<file path="config.mk">
export PLATFORM = asap7
export DESIGN_NAME = imem_stream_loader_flat
export DESIGN_NICKNAME = d
export VERILOG_FILES = /design/src/rtl/imem_stream_loader_if.sv /design/src/rtl/imem_stream_loader.sv /design/src/flat_wrapper.sv
export SDC_FILE = /design/constraint.sdc
export NUM_CORES = 1
export LEC_CHECK = 0
export BUFFER_PORTS_ARGS = -buffer_cell BUFx3_ASAP7_75t_R
export CORE_MARGIN = 2
export CORE_UTILIZATION = 61
export CORNER = BC
export DETAILED_ROUTE_END_ITERATION = 6
export PLACE_DENSITY_LB_ADDON = 0.3
export SYNTH_ARGS = -nofsm -noshare
export SYNTH_HDL_FRONTEND = slang
export SYNTH_SLANG_ARGS = --single-unit
</file>
<file path="constraint.sdc">
# times in ps, capacitances in fF
create_clock -name clk -period 700 [get_ports clk]
set_input_delay 70 -clock clk [delete_from_list [all_inputs] [get_ports clk]]
set_output_delay 70 -clock clk [all_outputs]
set_load 2 [all_outputs]
</file>
<file path="src/rtl/imem_stream_loader_if.sv">
// Byte-stream input plus instruction-memory write port of the program loader.
// The master modport belongs to the host/memory side and the slave modport to the loader.
interface imem_stream_loader_if #(
  parameter int ADDR_WIDTH = 8
);
  logic                  s_valid;
  logic [7:0]            s_data;
  logic                  s_ready;
  logic                  imem_we;
  logic [ADDR_WIDTH-1:0] imem_addr;
  logic [31:0]           imem_wdata;

  modport master (
    output s_valid, s_data,
    input  s_ready, imem_we, imem_addr, imem_wdata
  );

  modport slave (
    input  s_valid, s_data,
    output s_ready, imem_we, imem_addr, imem_wdata
  );
endinterface

</file>
<file path="src/rtl/imem_stream_loader.sv">
// Loads a length-prefixed little-endian byte stream into instruction memory, then releases core reset.
// Each word is 4 byte cycles plus 1 write cycle; s_ready drops during WRITE/DONE/ERR so the source stalls.
module imem_stream_loader #(
  parameter int ADDR_WIDTH = 8
) (
  input  logic                  clk,
  input  logic                  reset,
  imem_stream_loader_if.slave   bus,
  input  logic                  reload,
  output logic                  core_reset,
  output logic                  done,
  output logic                  error,
  output logic [ADDR_WIDTH:0]   words_loaded
);

  typedef enum logic [2:0] {
    HDR0,
    HDR1,
    DATA,
    WRITE,
    ST_DONE,
    ST_ERR
  } state_t;

  localparam logic [16:0] CAPACITY = 17'(1) << ADDR_WIDTH;

  state_t                state_q, state_d;
  logic [15:0]           count_q, count_d;
  logic [1:0]            idx_q, idx_d;
  logic [ADDR_WIDTH-1:0] addr_q, addr_d;
  logic [31:0]           wdata_q, wdata_d;
  logic [ADDR_WIDTH:0]   wl_q, wl_d;
  logic [15:0]           hdr_n;
  logic                  rdy;
  logic                  xfer;

  assign rdy  = (state_q == HDR0) || (state_q == HDR1) || (state_q == DATA);
  assign xfer = bus.s_valid && rdy;

  always_ff @(posedge clk) begin
    if (reset) begin
      state_q <= HDR0;
      count_q <= '0;
      idx_q   <= '0;
      addr_q  <= '0;
      wdata_q <= '0;
      wl_q    <= '0;
    end else begin
      state_q <= state_d;
      count_q <= count_d;
      idx_q   <= idx_d;
      addr_q  <= addr_d;
      wdata_q <= wdata_d;
      wl_q    <= wl_d;
    end
  end

  always_comb begin
    state_d = state_q;
    count_d = count_q;
    idx_d   = idx_q;
    addr_d  = addr_q;
    wdata_d = wdata_q;
    wl_d    = wl_q;
    hdr_n   = {bus.s_data, count_q[7:0]};

    case (state_q)
      HDR0: begin
        if (xfer) begin
          count_d[7:0] = bus.s_data;
          state_d      = HDR1;
        end
      end
      HDR1: begin
        if (xfer) begin
          count_d = hdr_n;
          if (hdr_n == 16'd0) begin
            state_d = ST_DONE;
          end else if ({1'b0, hdr_n} > CAPACITY) begin
            state_d = ST_ERR;
          end else begin
            state_d = DATA;
            idx_d   = '0;
            addr_d  = '0;
          end
        end
      end
      DATA: begin
        if (xfer) begin
          wdata_d[8*idx_q +: 8] = bus.s_data;
          idx_d = idx_q + 2'd1;
          if (idx_q == 2'd3) state_d = WRITE;
        end
      end
      WRITE: begin
        wl_d = wl_q + (ADDR_WIDTH+1)'(1);
        // Compare at 17 bits so a full-capacity image ends without the address wrapping.
        if (17'(wl_d) == {1'b0, count_q}) begin
          state_d = ST_DONE;
        end else begin
          addr_d  = addr_q + ADDR_WIDTH'(1);
          state_d = DATA;
        end
      end
      ST_DONE, ST_ERR: begin
        if (reload) begin
          state_d = HDR0;
          wl_d    = '0;
          addr_d  = '0;
        end
      end
      default: state_d = HDR0;
    endcase
  end

  // Outputs are forced to their reset values for as long as reset is held.
  assign bus.s_ready    = rdy && !reset;
  assign bus.imem_we    = (state_q == WRITE) && !reset;
  assign bus.imem_addr  = reset ? '0 : addr_q;
  assign bus.imem_wdata = reset ? '0 : wdata_q;
  assign done           = (state_q == ST_DONE) && !reset;
  assign error          = (state_q == ST_ERR) && !reset;
  assign core_reset     = reset || (state_q != ST_DONE);
  assign words_loaded   = reset ? '0 : wl_q;

endmodule

</file>
<file path="src/flat_wrapper.sv">
// flat-port wrapper written by rule: the top's interface ports become plain ports
module imem_stream_loader_flat 
#(
  parameter int ADDR_WIDTH = 8
)
  (clk, reset, reload, core_reset, done, error, words_loaded, bus_s_valid, bus_s_data, bus_s_ready, bus_imem_we, bus_imem_addr, bus_imem_wdata);
  imem_stream_loader_if #(.ADDR_WIDTH(ADDR_WIDTH)) bus_i ();
  input  logic clk;
  input  logic reset;
  input  logic reload;
  output logic core_reset;
  output logic done;
  output logic error;
  output logic [ADDR_WIDTH:0] words_loaded;
  input wire logic [$bits(bus_i.s_valid)-1:0] bus_s_valid;
  input wire logic [$bits(bus_i.s_data)-1:0] bus_s_data;
  output wire logic [$bits(bus_i.s_ready)-1:0] bus_s_ready;
  output wire logic [$bits(bus_i.imem_we)-1:0] bus_imem_we;
  output wire logic [$bits(bus_i.imem_addr)-1:0] bus_imem_addr;
  output wire logic [$bits(bus_i.imem_wdata)-1:0] bus_imem_wdata;
  assign bus_i.s_valid = bus_s_valid;
  assign bus_i.s_data = bus_s_data;
  assign bus_s_ready = bus_i.s_ready;
  assign bus_imem_we = bus_i.imem_we;
  assign bus_imem_addr = bus_i.imem_addr;
  assign bus_imem_wdata = bus_i.imem_wdata;
  imem_stream_loader #(.ADDR_WIDTH(ADDR_WIDTH)) u_core (.clk(clk), .reset(reset), .bus(bus_i), .reload(reload), .core_reset(core_reset), .done(done), .error(error), .words_loaded(words_loaded));
endmodule
</file>
[After elaboration in Yosys (flattened, before gate mapping)]
Cells that the tools add are included.
Cells by class
  bitwise gates (word level): 1
  order comparisons: 1
  equal/unequal tests: 16
  shift operators: 2
  multiplexer cells: 28
  reduce and logical (&&, ||, !) cells: 22
  $add $sub $neg: 4
Operator list (count)
  $mux W8: 7
  $neg A5 Y34: 1
  $shift A8 B34 Y32 const A: 1
  $shiftx A8 B34 Y32: 1
  $bwmux W32: 1
  $mux W32: 1
  $mux W3: 8
  $pmux W8 S3: 1
  $mux W9: 2
  $pmux W9 S2: 1
  $eq A9 B16 Y1: 1
  $gt A16 B9 Y1 const B: 1
  $logic_not A16 Y1: 1
  $pmux W8 S2: 1
  $pmux W3 S5: 1
  $ne A2 B2 Y1 const B: 5
  $reduce_and A5 Y1: 2
  $add A9 B1 Y9 const B: 1
  $add A8 B1 Y8 const B: 1
  $mux W2: 4
  $eq A3 B2 Y1 const B: 2
  $eq A3 B3 Y1 const B: 2
  $ne A2 B1 Y1 const B: 3
  $reduce_and A2 Y1: 3
  15 further kinds: 22
Word-level totals
  logic and storage cells: 81
  input port bits: 12
  bits in registers: 70
  output and inout port bits: 54

[Depth between registers and ports, before layout]
Gate-level depths: netlist of run 1.
  depth after elaboration: 6
  mapped depth: 9
  mapped depth without buffers: 6

[Least setup slack after synthesis of run 1]
Ideal clock, no wire load.
  path type: input -> output
  start: in reset
  end: out bus_imem_wdata[24]
  arrival: 188.0 ps
  path slack: 442.0 ps
  stages: 5
  buffers on the path: 4
  data required time: 630.0 ps
  cells stage by stage: BUFx2 -> BUFx3 -> BUFx2 -> BUFx2 -> NOR2x1
Between the ends
  word-level cells in the longest chain between the ends: 1
RTL lines
  start, declared: RTL line flat_wrapper.sv:9  | input logic reset;
  $mux W32: RTL line imem_stream_loader.sv:120  | assign bus.imem_wdata = reset ? '0 : wdata_q;
  end, declared: RTL line flat_wrapper.sv:20  | output wire logic [$bits(bus_i.imem_wdata)-1:0] bus_imem_wdata;
Every way passes these cells.

[Worst setup path in the final report of run 1]
  start: in reset
  end: out bus_imem_we
Between the ends
  word-level cells in the longest chain between the ends: 2
RTL lines
  $logic_not A1 Y1: RTL line imem_stream_loader.sv:118  | assign bus.imem_we = (state_q == WRITE) && !reset;
  $logic_and A1 B1 Y1: RTL line imem_stream_loader.sv:118
  end, declared: RTL line flat_wrapper.sv:18  | output wire logic [$bits(bus_i.imem_we)-1:0] bus_imem_we;
Every way passes these cells.

==> impl_metrics.toml, run 1 <==
[outcome]
status = "finished clean"

[finish]
num_antenna_cells = 0
design_area_um2 = 62.2
multiInputGateArea_um2 = 31.1
seq_area_um2 = 20.4
fin_cells = 544
drive_gt1_frac = 0.378
final_nets = 484
area_delta_synth_final_pct = 11.4
fill_cells = 484

[timing]
setup_viol = 0
finalCriticalPeriod_ps = 339
clock_skew_ps = 4.10
rsz0062_at_grt = "no"
fin_setup_tns_ps = 0
fmax_mhz = 2950
slew_violations = 0
period_share = 0.484
hold_viol = 0
relSlewSlack = 0.367
tightestPinTransition_ps = 203

[detailed_routing]
drt_iter0_markers = 143
vias = 4082
drc = 0
drt_wl_total_um = 1130
drt-pass1-iter-count = 4
viasPerCell = 7.50
wl_per_cell_um = 2.07
drtAntennaViolNets = 0

[worst_setup_path]
slowest_stage = "BUFx3"
worstSetupStartpoint = "reset"
arrival_ps = 269
critPathTopFamily = "buffers and inverters"
cp_cell_sequence = "BUFx3 -> INVx1 -> BUFx3 -> AND2x2 -> BUFx3"
timing.rr.start = "u_core.wl_q[0]"
path_buf_inv = 4
cp_max_fo = 61
critPathCaptureType = "primary output"
ff2ff_path_depth = 6
worstSetupPathType = "in2out"
critical_path.startpoint_type = "primary input"
crit_top_cell = "BUFx3"
worstSetupPathDepth = 5
slowest_delay_ps = 58
required_ps = 630

[global_routing]
grt_pass1_vias = 3699
grt_usage = 0.0755
grt_max_degree = 62
grt_pass1_wl_um = 1830
gr-total-overflow = 0

[power]
powerDensity_nw_per_um2 = 7380
cellLeakagePower_nw = 40.2
total_power_mw = 0.460
clock_power_share = 0.234
internal_power_mw = 0.300
seq_power_share = 0.440
power.share.combinational = 0.326
p_sw_frac = 0.346
power.switching_mw = 0.159
vdd_drop_max_v = 0.00198

[placed_design]
port_buffers = 65
post_dp_cell_area_um2 = 60.6
routabilityCongestion = 0.569
dpl.hpwl_um = 786
dp.cells = 529

[worst_hold_path]
hold_depth = 1
hold_path_class = "reg2reg"
min_from = "u_core.wl_q[8]"

[die]
start_util = 0.640
die-width_um = 13.6
die_h_um = 13.6
rows = 34
num_io_pins = 66
core_um2 = 87.2
dieArea_um2 = 184

[synthesis]
yosysMostFrequentCell = "DFFHQNx1"
yosys_register_bits = 70
syn_nets = 443
synthFlopType = "DFFHQNx1"
synth-seq-area-share = 0.365
synth_area_leaders = "DFFHQNx1 37%, OA211x2 11%, NAND2x1 8.8%"
yosysUniqueCellTypes = 39
netlist_area_um2 = 55.9
syn-mean-instance-area_um2 = 0.130
yosys.area.top_type_share = 0.365
ys_top_cells_by_count = "70 x DFFHQNx1, 56 x NAND2x1, 52 x OA211x2"
yosys.area.top_type = "DFFHQNx1"
ys_warn_count = 1
synth_cells = 431
async_reset_ff_frac = 0

[cts]
cts.clk_slew.worst_paths_ps = 27
cts_tree = "done"
cts.htree.levels = 3
ctsResizeCount = 0
clock_latency_ps = 47
cts_setup_buffers = 0
cts_made_buffers = 9
cts.sinks = 70
root_buffer = "BUFx2"
cts_hold_buf = 0
clockBufferDepth = 2

[job]
max-cap-violations = 0
## final timing paths
| check | to | slack [ps] |
|---|---|---|
| max | bus_imem_we | 361 |
| max reg2reg | u_core.addr_q[3] | 426 |
| min reg2reg | u_core.wl_q[8] | 46 |
| min | u_core.wl_q[8] | 46 |
## worst reg2reg max path, delay by kind of cell, from the launching register on
kind / cells / stage delay [ps]
xor gates and xnor gates: 1 / 24
and+or+nand+nor: 4 / 159
AOI/OAI and AO/OA: 1 / 18
DFF: 1 / 64
## cells by family (layout without fill, tap and decap cells)
group                  after synthesis  after routing  synth area share
buffers and inverters               66            111            0.0778
AND/OR/NAND/NOR                    180            180             0.299
XOR/XNOR                            15             15            0.0438
flip-flops                          70             70             0.365
AO/OA/AOI/OAI                      100            100             0.214
## metal layers
| layer | global-route usage | part of all wire | wire (um) |
|---|---|---|---|
| M2 | 0.177 | 0.37 | 418 |
| M3 | 0.138 | 0.46 | 517 |
| M4 | 0.0359 | 0.14 | 161 |
| M5 | 0.0191 | 0.027 | 30 |
| M6 | 0 | 0 | 0 |
| M7 | 0 | 0 | 0 |
## flip-flops by register name, summed over array words and instances, names as in the netlist
register	cells
u_core.state_q	3
u_core.idx_q	2
u_core.wl_q	9
u_core.addr_q	8
u_core.count_q	16
u_core.wdata_q	32
## cell type report
class,instances,share of cell area
Clock inverter,4,0.00515
Clock buffer,11,0.0213
Multi-Input combinational cell,295,0.500
Tap cell,68,0.0319
Timing Repair Buffer,66,0.0928
Inverter,30,0.0211
Sequential cell,70,0.328
## metrics by stage
step                       util  worst slack, ps  hold slack, ps
final                     0.713              361            45.7
after global routing      0.713              345            42.9
after CTS                 0.713              347            44.8
after detailed placement  0.695              347            43.9
after global placement    0.695              350            43.5
after floorplan               -              442            41.2
## layout by cell type (no fill, tap or decap), types with 5 or more instances in the layout
| master | n |
|---|---|
| OA211x2 | 52 |
| DFFHQNx1 | 70 |
| AOI21x1 | 8 |
| AND4x1 | 9 |
| NOR2x1 | 51 |
| NAND2x1 | 56 |
| AND2x2 | 8 |
| AND3x1 | 12 |
| AO21x1 | 16 |
| XNOR2x2 | 10 |
| BUFx2 | 9 |
| AND4x2 | 7 |
| OAI21x1 | 5 |
| OR4x1 | 6 |
| BUFx3 | 66 |
| INVx1 | 30 |
| OR3x1 | 15 |
## power groups by stage
stage / sequential (mW) / clock (mW) / combinational, mW
3_5_place_dp: 0.208 / 0 / 0.148
3_3_place_gp: 0.208 / 0 / 0.147
6_report: 0.202 / 0.108 / 0.150
2_1_floorplan: 0.201 / 0 / 0.146
4_1_cts: 0.202 / 0.107 / 0.149
5_1_grt: 0.204 / 0.113 / 0.156
Power figures use the tool's default switching activity.
==> run 2, diff against run 1 <==
--- a/config.mk
+++ b/config.mk
@@ -7,7 +7,7 @@
 export LEC_CHECK = 0
 export BUFFER_PORTS_ARGS = -buffer_cell BUFx3_ASAP7_75t_R
 export CORE_MARGIN = 2
-export CORE_UTILIZATION = 61
+export CORE_UTILIZATION = 52
 export CORNER = BC
 export DETAILED_ROUTE_END_ITERATION = 6
 export PLACE_DENSITY_LB_ADDON = 0.3
==> constraint.sdc (replaced) <==
# times in ps, capacitances in fF
create_clock -name clk -period 290 [get_ports clk]
set_input_delay 29 -clock clk [delete_from_list [all_inputs] [get_ports clk]]
set_output_delay 29 -clock clk [all_outputs]
set_load 2 [all_outputs]
==> run 2 against run 1 <==
Die area rose by 12%. Count of clock-buffer cells in the layout increased by 4. Total power rose to 2.6 times the previous value. Global-route usage fell by 0.51 points. Sequential power increased by 140%. Final area is 2.4% higher. Final cell count up 2.6%. Sequential cell count did not move. Critical path depth is 1 lower. Critical endpoint unchanged. Largest cell class unchanged.
==> impl_metrics.toml, run 2 (same netlist as run 1, synthesis figures left out) <==
[finish]
fin_cells = 558
mostFrequentLayoutCells = "72 x BUFx3, 70 x DFFHQNx1, 56 x NAND2x1"
drive_gt1_frac = 0.390
num_antenna_cells = 0
final_nets = 491
top_register = "u_core.wdata_q"
largestRegisters = "u_core.wdata_q x32, u_core.count_q x16, u_core.wl_q x9"
area_delta_synth_final_pct = 14.0
layout_commonest_cell = "BUFx3"
largest_reg_flops = 32

[cts]
root_buffer = "BUFx2"
cts_setup_buffers = 0
cts.htree.levels = 3
clock_latency_ps = 47
cts_made_buffers = 9
clockBufferDepth = 2
cts_tree = "done"
cts.clk_slew.worst_paths_ps = 27
cts.sinks = 70

[global_routing]
grt_pass1_wl_um = 1920
gr-total-overflow = 0
grt_max_degree = 29
grt_usage = 0.0704
grt_pass1_vias = 3720

[power]
cellLeakagePower_nw = 41.6
powerDensity_nw_per_um2 = 18800
vdd_drop_max_v = 0.00669
total_power_mw = 1.20

[worst_setup_path]
cp_cell_sequence = "INVx1 -> AND3x2 -> AND2x2 -> BUFx3"
required_ps = 261
worstSetupPathType = "reg2out"
r2r_end = "u_core.addr_q[6]"
arrival_ps = 240
timing.rr.start = "u_core.wl_q[0]"
r2r_slack_ps = 21
slowest_delay_ps = 59
critPathCaptureType = "primary output"
cp_max_fo = 24
critical_path.startpoint_type = "flop"
ff2ff_path_depth = 6
slowest_stage = "DFFHQNx1"

[timing]
clock_skew_ps = 3.58
period_share = 0.929
tightestPinTransition_ps = 108
fin_setup_tns_ps = 0
setup_ws_ps = 20.6
hold_viol = 0
relSlewSlack = 0.663
hold_ws_ps = 4.59
finalCriticalPeriod_ps = 269
setup_viol = 0
fmax_mhz = 3710
slew_violations = 0
rsz0062_at_grt = "no"

[die]
die_h_um = 14.4
dieArea_um2 = 206
start_util = 0.545
core_um2 = 102
rows = 37
die-width_um = 14.4
num_io_pins = 66

[detailed_routing]
drt-pass1-iter-count = 3
viasPerCell = 7.39
wl_per_cell_um = 2.14
vias = 4126
drtAntennaViolNets = 0
drc = 0
drt_iter0_markers = 101
drt_wl_total_um = 1190

[placed_design]
place_ws_ps = 22.0
routabilityCongestion = 0.563
port_buffers = 65
dp.cells = 541
dpl.hpwl_um = 854

[job]
max-cap-violations = 0

[worst_hold_path]
hold_path_class = "in2reg"
worstHoldEndpoint = "u_core.wdata_q[21]"
hold_depth = 2
min_from = "bus_s_data[5]"

[outcome]
status = "finished clean"
## run 2: changes by cell type in the layout (fill, tap and decap cells not counted), sizes merged
cell	change
BUF	+11
INV	-3
## run 2: metal layers
layer  GRT usage  wire (um)  up-vias
M1             -          -     1591
M2         0.164        481     2234
M3         0.121        527      268
M4        0.0458        161       33
M5        0.0164         24        0
M6             0          0        0
M7             0          0        -
## run 2: worst max-delay path: cells and delay by family, from the launching register on
| family | cells | cell delay [ps] |
|---|---|---|
| buffers and inverters | 2 | 42 |
| and+or+nand+nor | 2 | 81 |
| DFF | 1 | 59 |
## run 2: area by class of cell
cell class | count | area [um2]
Multi-Input combinational cell | 295 | 31.1
Tap cell | 74 | 2.16
Sequential cell | 70 | 20.4
Clock inverter | 1 | 0.102
Inverter | 30 | 1.31
Timing Repair Buffer | 73 | 6.37
Fill cell | 547 | 38.8
Clock buffer | 15 | 2.23
## run 2: report_power, final
group	total [mW]	switching, mW	internal, mW
Combinational	0.370	0.198	0.173
Sequential	0.486	0.0488	0.437
Clock	0.339	0.140	0.199
Total	1.20	0.387	0.808
## run 2: through the flow
stage	utilization	cell area, um2
floorplan	-	55.9
global placement	0.598	61.3
detailed placement	0.598	61.3
CTS	0.621	63.6
global route	0.622	63.7
finish	0.622	63.7
## run 2: timing repair
item                       4_1_cts  5_1_grt
hold endpoints to repair         0        1
hold buffers                     0        1
setup endpoints to repair        0        1
resized for setup                0        1
## run 2: how the worst max path moves through the flow
stage,start,endpoint,depth (start not counted)
detailed placement,u_core.wl_q[0],u_core.addr_q[3],6
finish,u_core.state_q[0],bus_imem_we,4
global placement,u_core.wl_q[0],u_core.addr_q[3],6
global route,u_core.state_q[0],bus_imem_we,4
CTS,u_core.state_q[0],bus_imem_we,4
floorplan,u_core.wl_q[4],u_core.addr_q[3],8
==> run 3, diff against run 2 <==
--- a/config.mk
+++ b/config.mk
@@ -6,6 +6,7 @@
 export NUM_CORES = 1
 export LEC_CHECK = 0
 export BUFFER_PORTS_ARGS = -buffer_cell BUFx3_ASAP7_75t_R
+export CORE_ASPECT_RATIO = 0.6
 export CORE_MARGIN = 2
 export CORE_UTILIZATION = 52
 export CORNER = BC
==> run 3 against run 2 <==
Utilization is 1.1 points lower. Final area decreased by 0.27%. Clock skew is 0.68 ps lower. Combinational power about the same. Critical path type is now reg2reg. Critical endpoint is now u_core.addr_q[6]. Highest routed layer unchanged.
==> impl_metrics.toml, run 3 (same netlist as run 1, synthesis figures left out) <==
[timing]
setup_viol = 0
fin_setup_tns_ps = 0
finalCriticalPeriod_ps = 269
slew_violations = 0
hold_viol = 0
rsz0062_at_grt = "no"
clock_skew_ps = 2.91
period_share = 0.926
relSlewSlack = 0.662
fmax_mhz = 3720
tightestPinTransition_ps = 108

[global_routing]
grt_max_degree = 46
grt_pass1_vias = 3539
gr-total-overflow = 0
grt_usage = 0.0673
grt_pass1_wl_um = 1860

[worst_setup_path]
worstSetupStartpoint = "u_core.wl_q[0]"
r2r_end = "u_core.addr_q[6]"
timing.rr.start = "u_core.wl_q[0]"
required_ps = 330
ff2ff_path_depth = 6
worstSetupPathType = "reg2reg"
endpoint = "u_core.addr_q[6]"
slowest_delay_ps = 62
worstSetupPathDepth = 6
path_buf_inv = 0
cp_max_fo = 14
critPathTopFamily = "simple AND/OR/NAND/NOR gates"
r2r_slack_ps = 21
arrival_ps = 309
cp_cell_sequence = "OR5x1 -> OR4x2 -> XNOR2x1 -> AND5x2 -> AND4x2 -> AO211x2"
slowest_stage = "DFFHQNx1"
critical_path.startpoint_type = "flop"
critPathCaptureType = "flop"

[cts]
root_buffer = "BUFx4"
cts.htree.levels = 3
cts_tree = "done"
cts_made_buffers = 9
clock_latency_ps = 47
cts_setup_buffers = 0
cts.sinks = 70
clockBufferDepth = 2
cts.clk_slew.worst_paths_ps = 19

[die]
num_io_pins = 66
die_h_um = 12.0
die-width_um = 17.4
core_um2 = 104
rows = 29
start_util = 0.537
dieArea_um2 = 209

[finish]
layout_commonest_cell = "BUFx3"
largest_reg_flops = 32
drive_gt1_frac = 0.390
top_register = "u_core.wdata_q"
largestRegisters = "u_core.wdata_q x32, u_core.count_q x16, u_core.wl_q x9"
num_antenna_cells = 0
final_nets = 491
fin_cells = 542
mostFrequentLayoutCells = "71 x BUFx3, 70 x DFFHQNx1, 56 x NAND2x1"
area_delta_synth_final_pct = 13.7

[placed_design]
dp.cells = 525
port_buffers = 65
dpl.hpwl_um = 848
routabilityCongestion = 0.548

[detailed_routing]
drtAntennaViolNets = 0
drc = 0
drt_wl_total_um = 1180
vias = 4094
drt_iter0_markers = 134
drt-pass1-iter-count = 4
top_layer = "M5"
wl_per_cell_um = 2.17
route.m4.wl_um = 121
wl_m2_um = 502
dr_wl_m3_um = 525
viasPerCell = 7.55

[outcome]
status = "finished clean"

[job]
max-cap-violations = 0

[power]
vdd_drop_max_v = 0.00631
powerDensity_nw_per_um2 = 19300
cellLeakagePower_nw = 42.1

[worst_hold_path]
hold_path_class = "in2reg"
## run 3: changes by cell type in the layout (fill, tap and decap cells not counted), sizes merged
cell | before | now
INV | 31 | 34
BUF | 88 | 85
## run 3: stage by stage
step	util	setup WS, ps	area, um2	power, mW	hold WS, ps
global route	0.611	16.8	63.5	1.26	2.86
finish	0.611	21.5	63.5	1.23	5.60
floorplan	-	38.1	55.9	0.839	40.1
detailed placement	0.585	21.7	60.9	0.868	42.7
global placement	0.585	26.6	60.9	0.864	42.6
CTS	0.611	4.99	63.5	1.23	4.16
## run 3: repair_timing
action,in CTS,in global routing
hold buffers,1,0
resized for setup,0,1
hold endpoints to repair,2,0
endpoints found under the setup margin,0,1
## run 3: cell type report
cell class,instances,area [um2]
fill,523,40.5
multi-input combinational,295,31.1
sequential,70,20.4
timing repair buffer,73,6.43
clock buffer,12,2.23
tap,58,1.69
inverter,30,1.31
clock inverter,4,0.335
## run 3: layer usage
metal  GRT usage  vias to the layer above
M7             0                        -
M6             0                        0
M1             -                     1591
M2         0.170                     2197
M3         0.117                      254
M4        0.0269                       52
M5        0.0135                        0
## run 3: how the worst min path moves through the flow
stage,from,to,slack (ps),depth (start not counted)
6_report,bus_s_data[7],u_core.wdata_q[7],6,2
5_1_grt,bus_s_data[6],u_core.wdata_q[6],3,2
4_1_cts,bus_s_data[6],u_core.wdata_q[14],4,2
3_5_place_dp,u_core.wl_q[8],u_core.wl_q[8],43,1
3_3_place_gp,u_core.wl_q[8],u_core.wl_q[8],43,1
2_1_floorplan,bus_s_data[0],u_core.count_q[0],40,1
## run 3: where the power goes
| part | leakage, nW | total, mW | internal, mW | switching [mW] |
|---|---|---|---|---|
| Clock | 2.30 | 0.368 | 0.220 | 0.149 |
| Combinational | 28.3 | 0.371 | 0.173 | 0.199 |
| Sequential | 11.5 | 0.486 | 0.438 | 0.0486 |
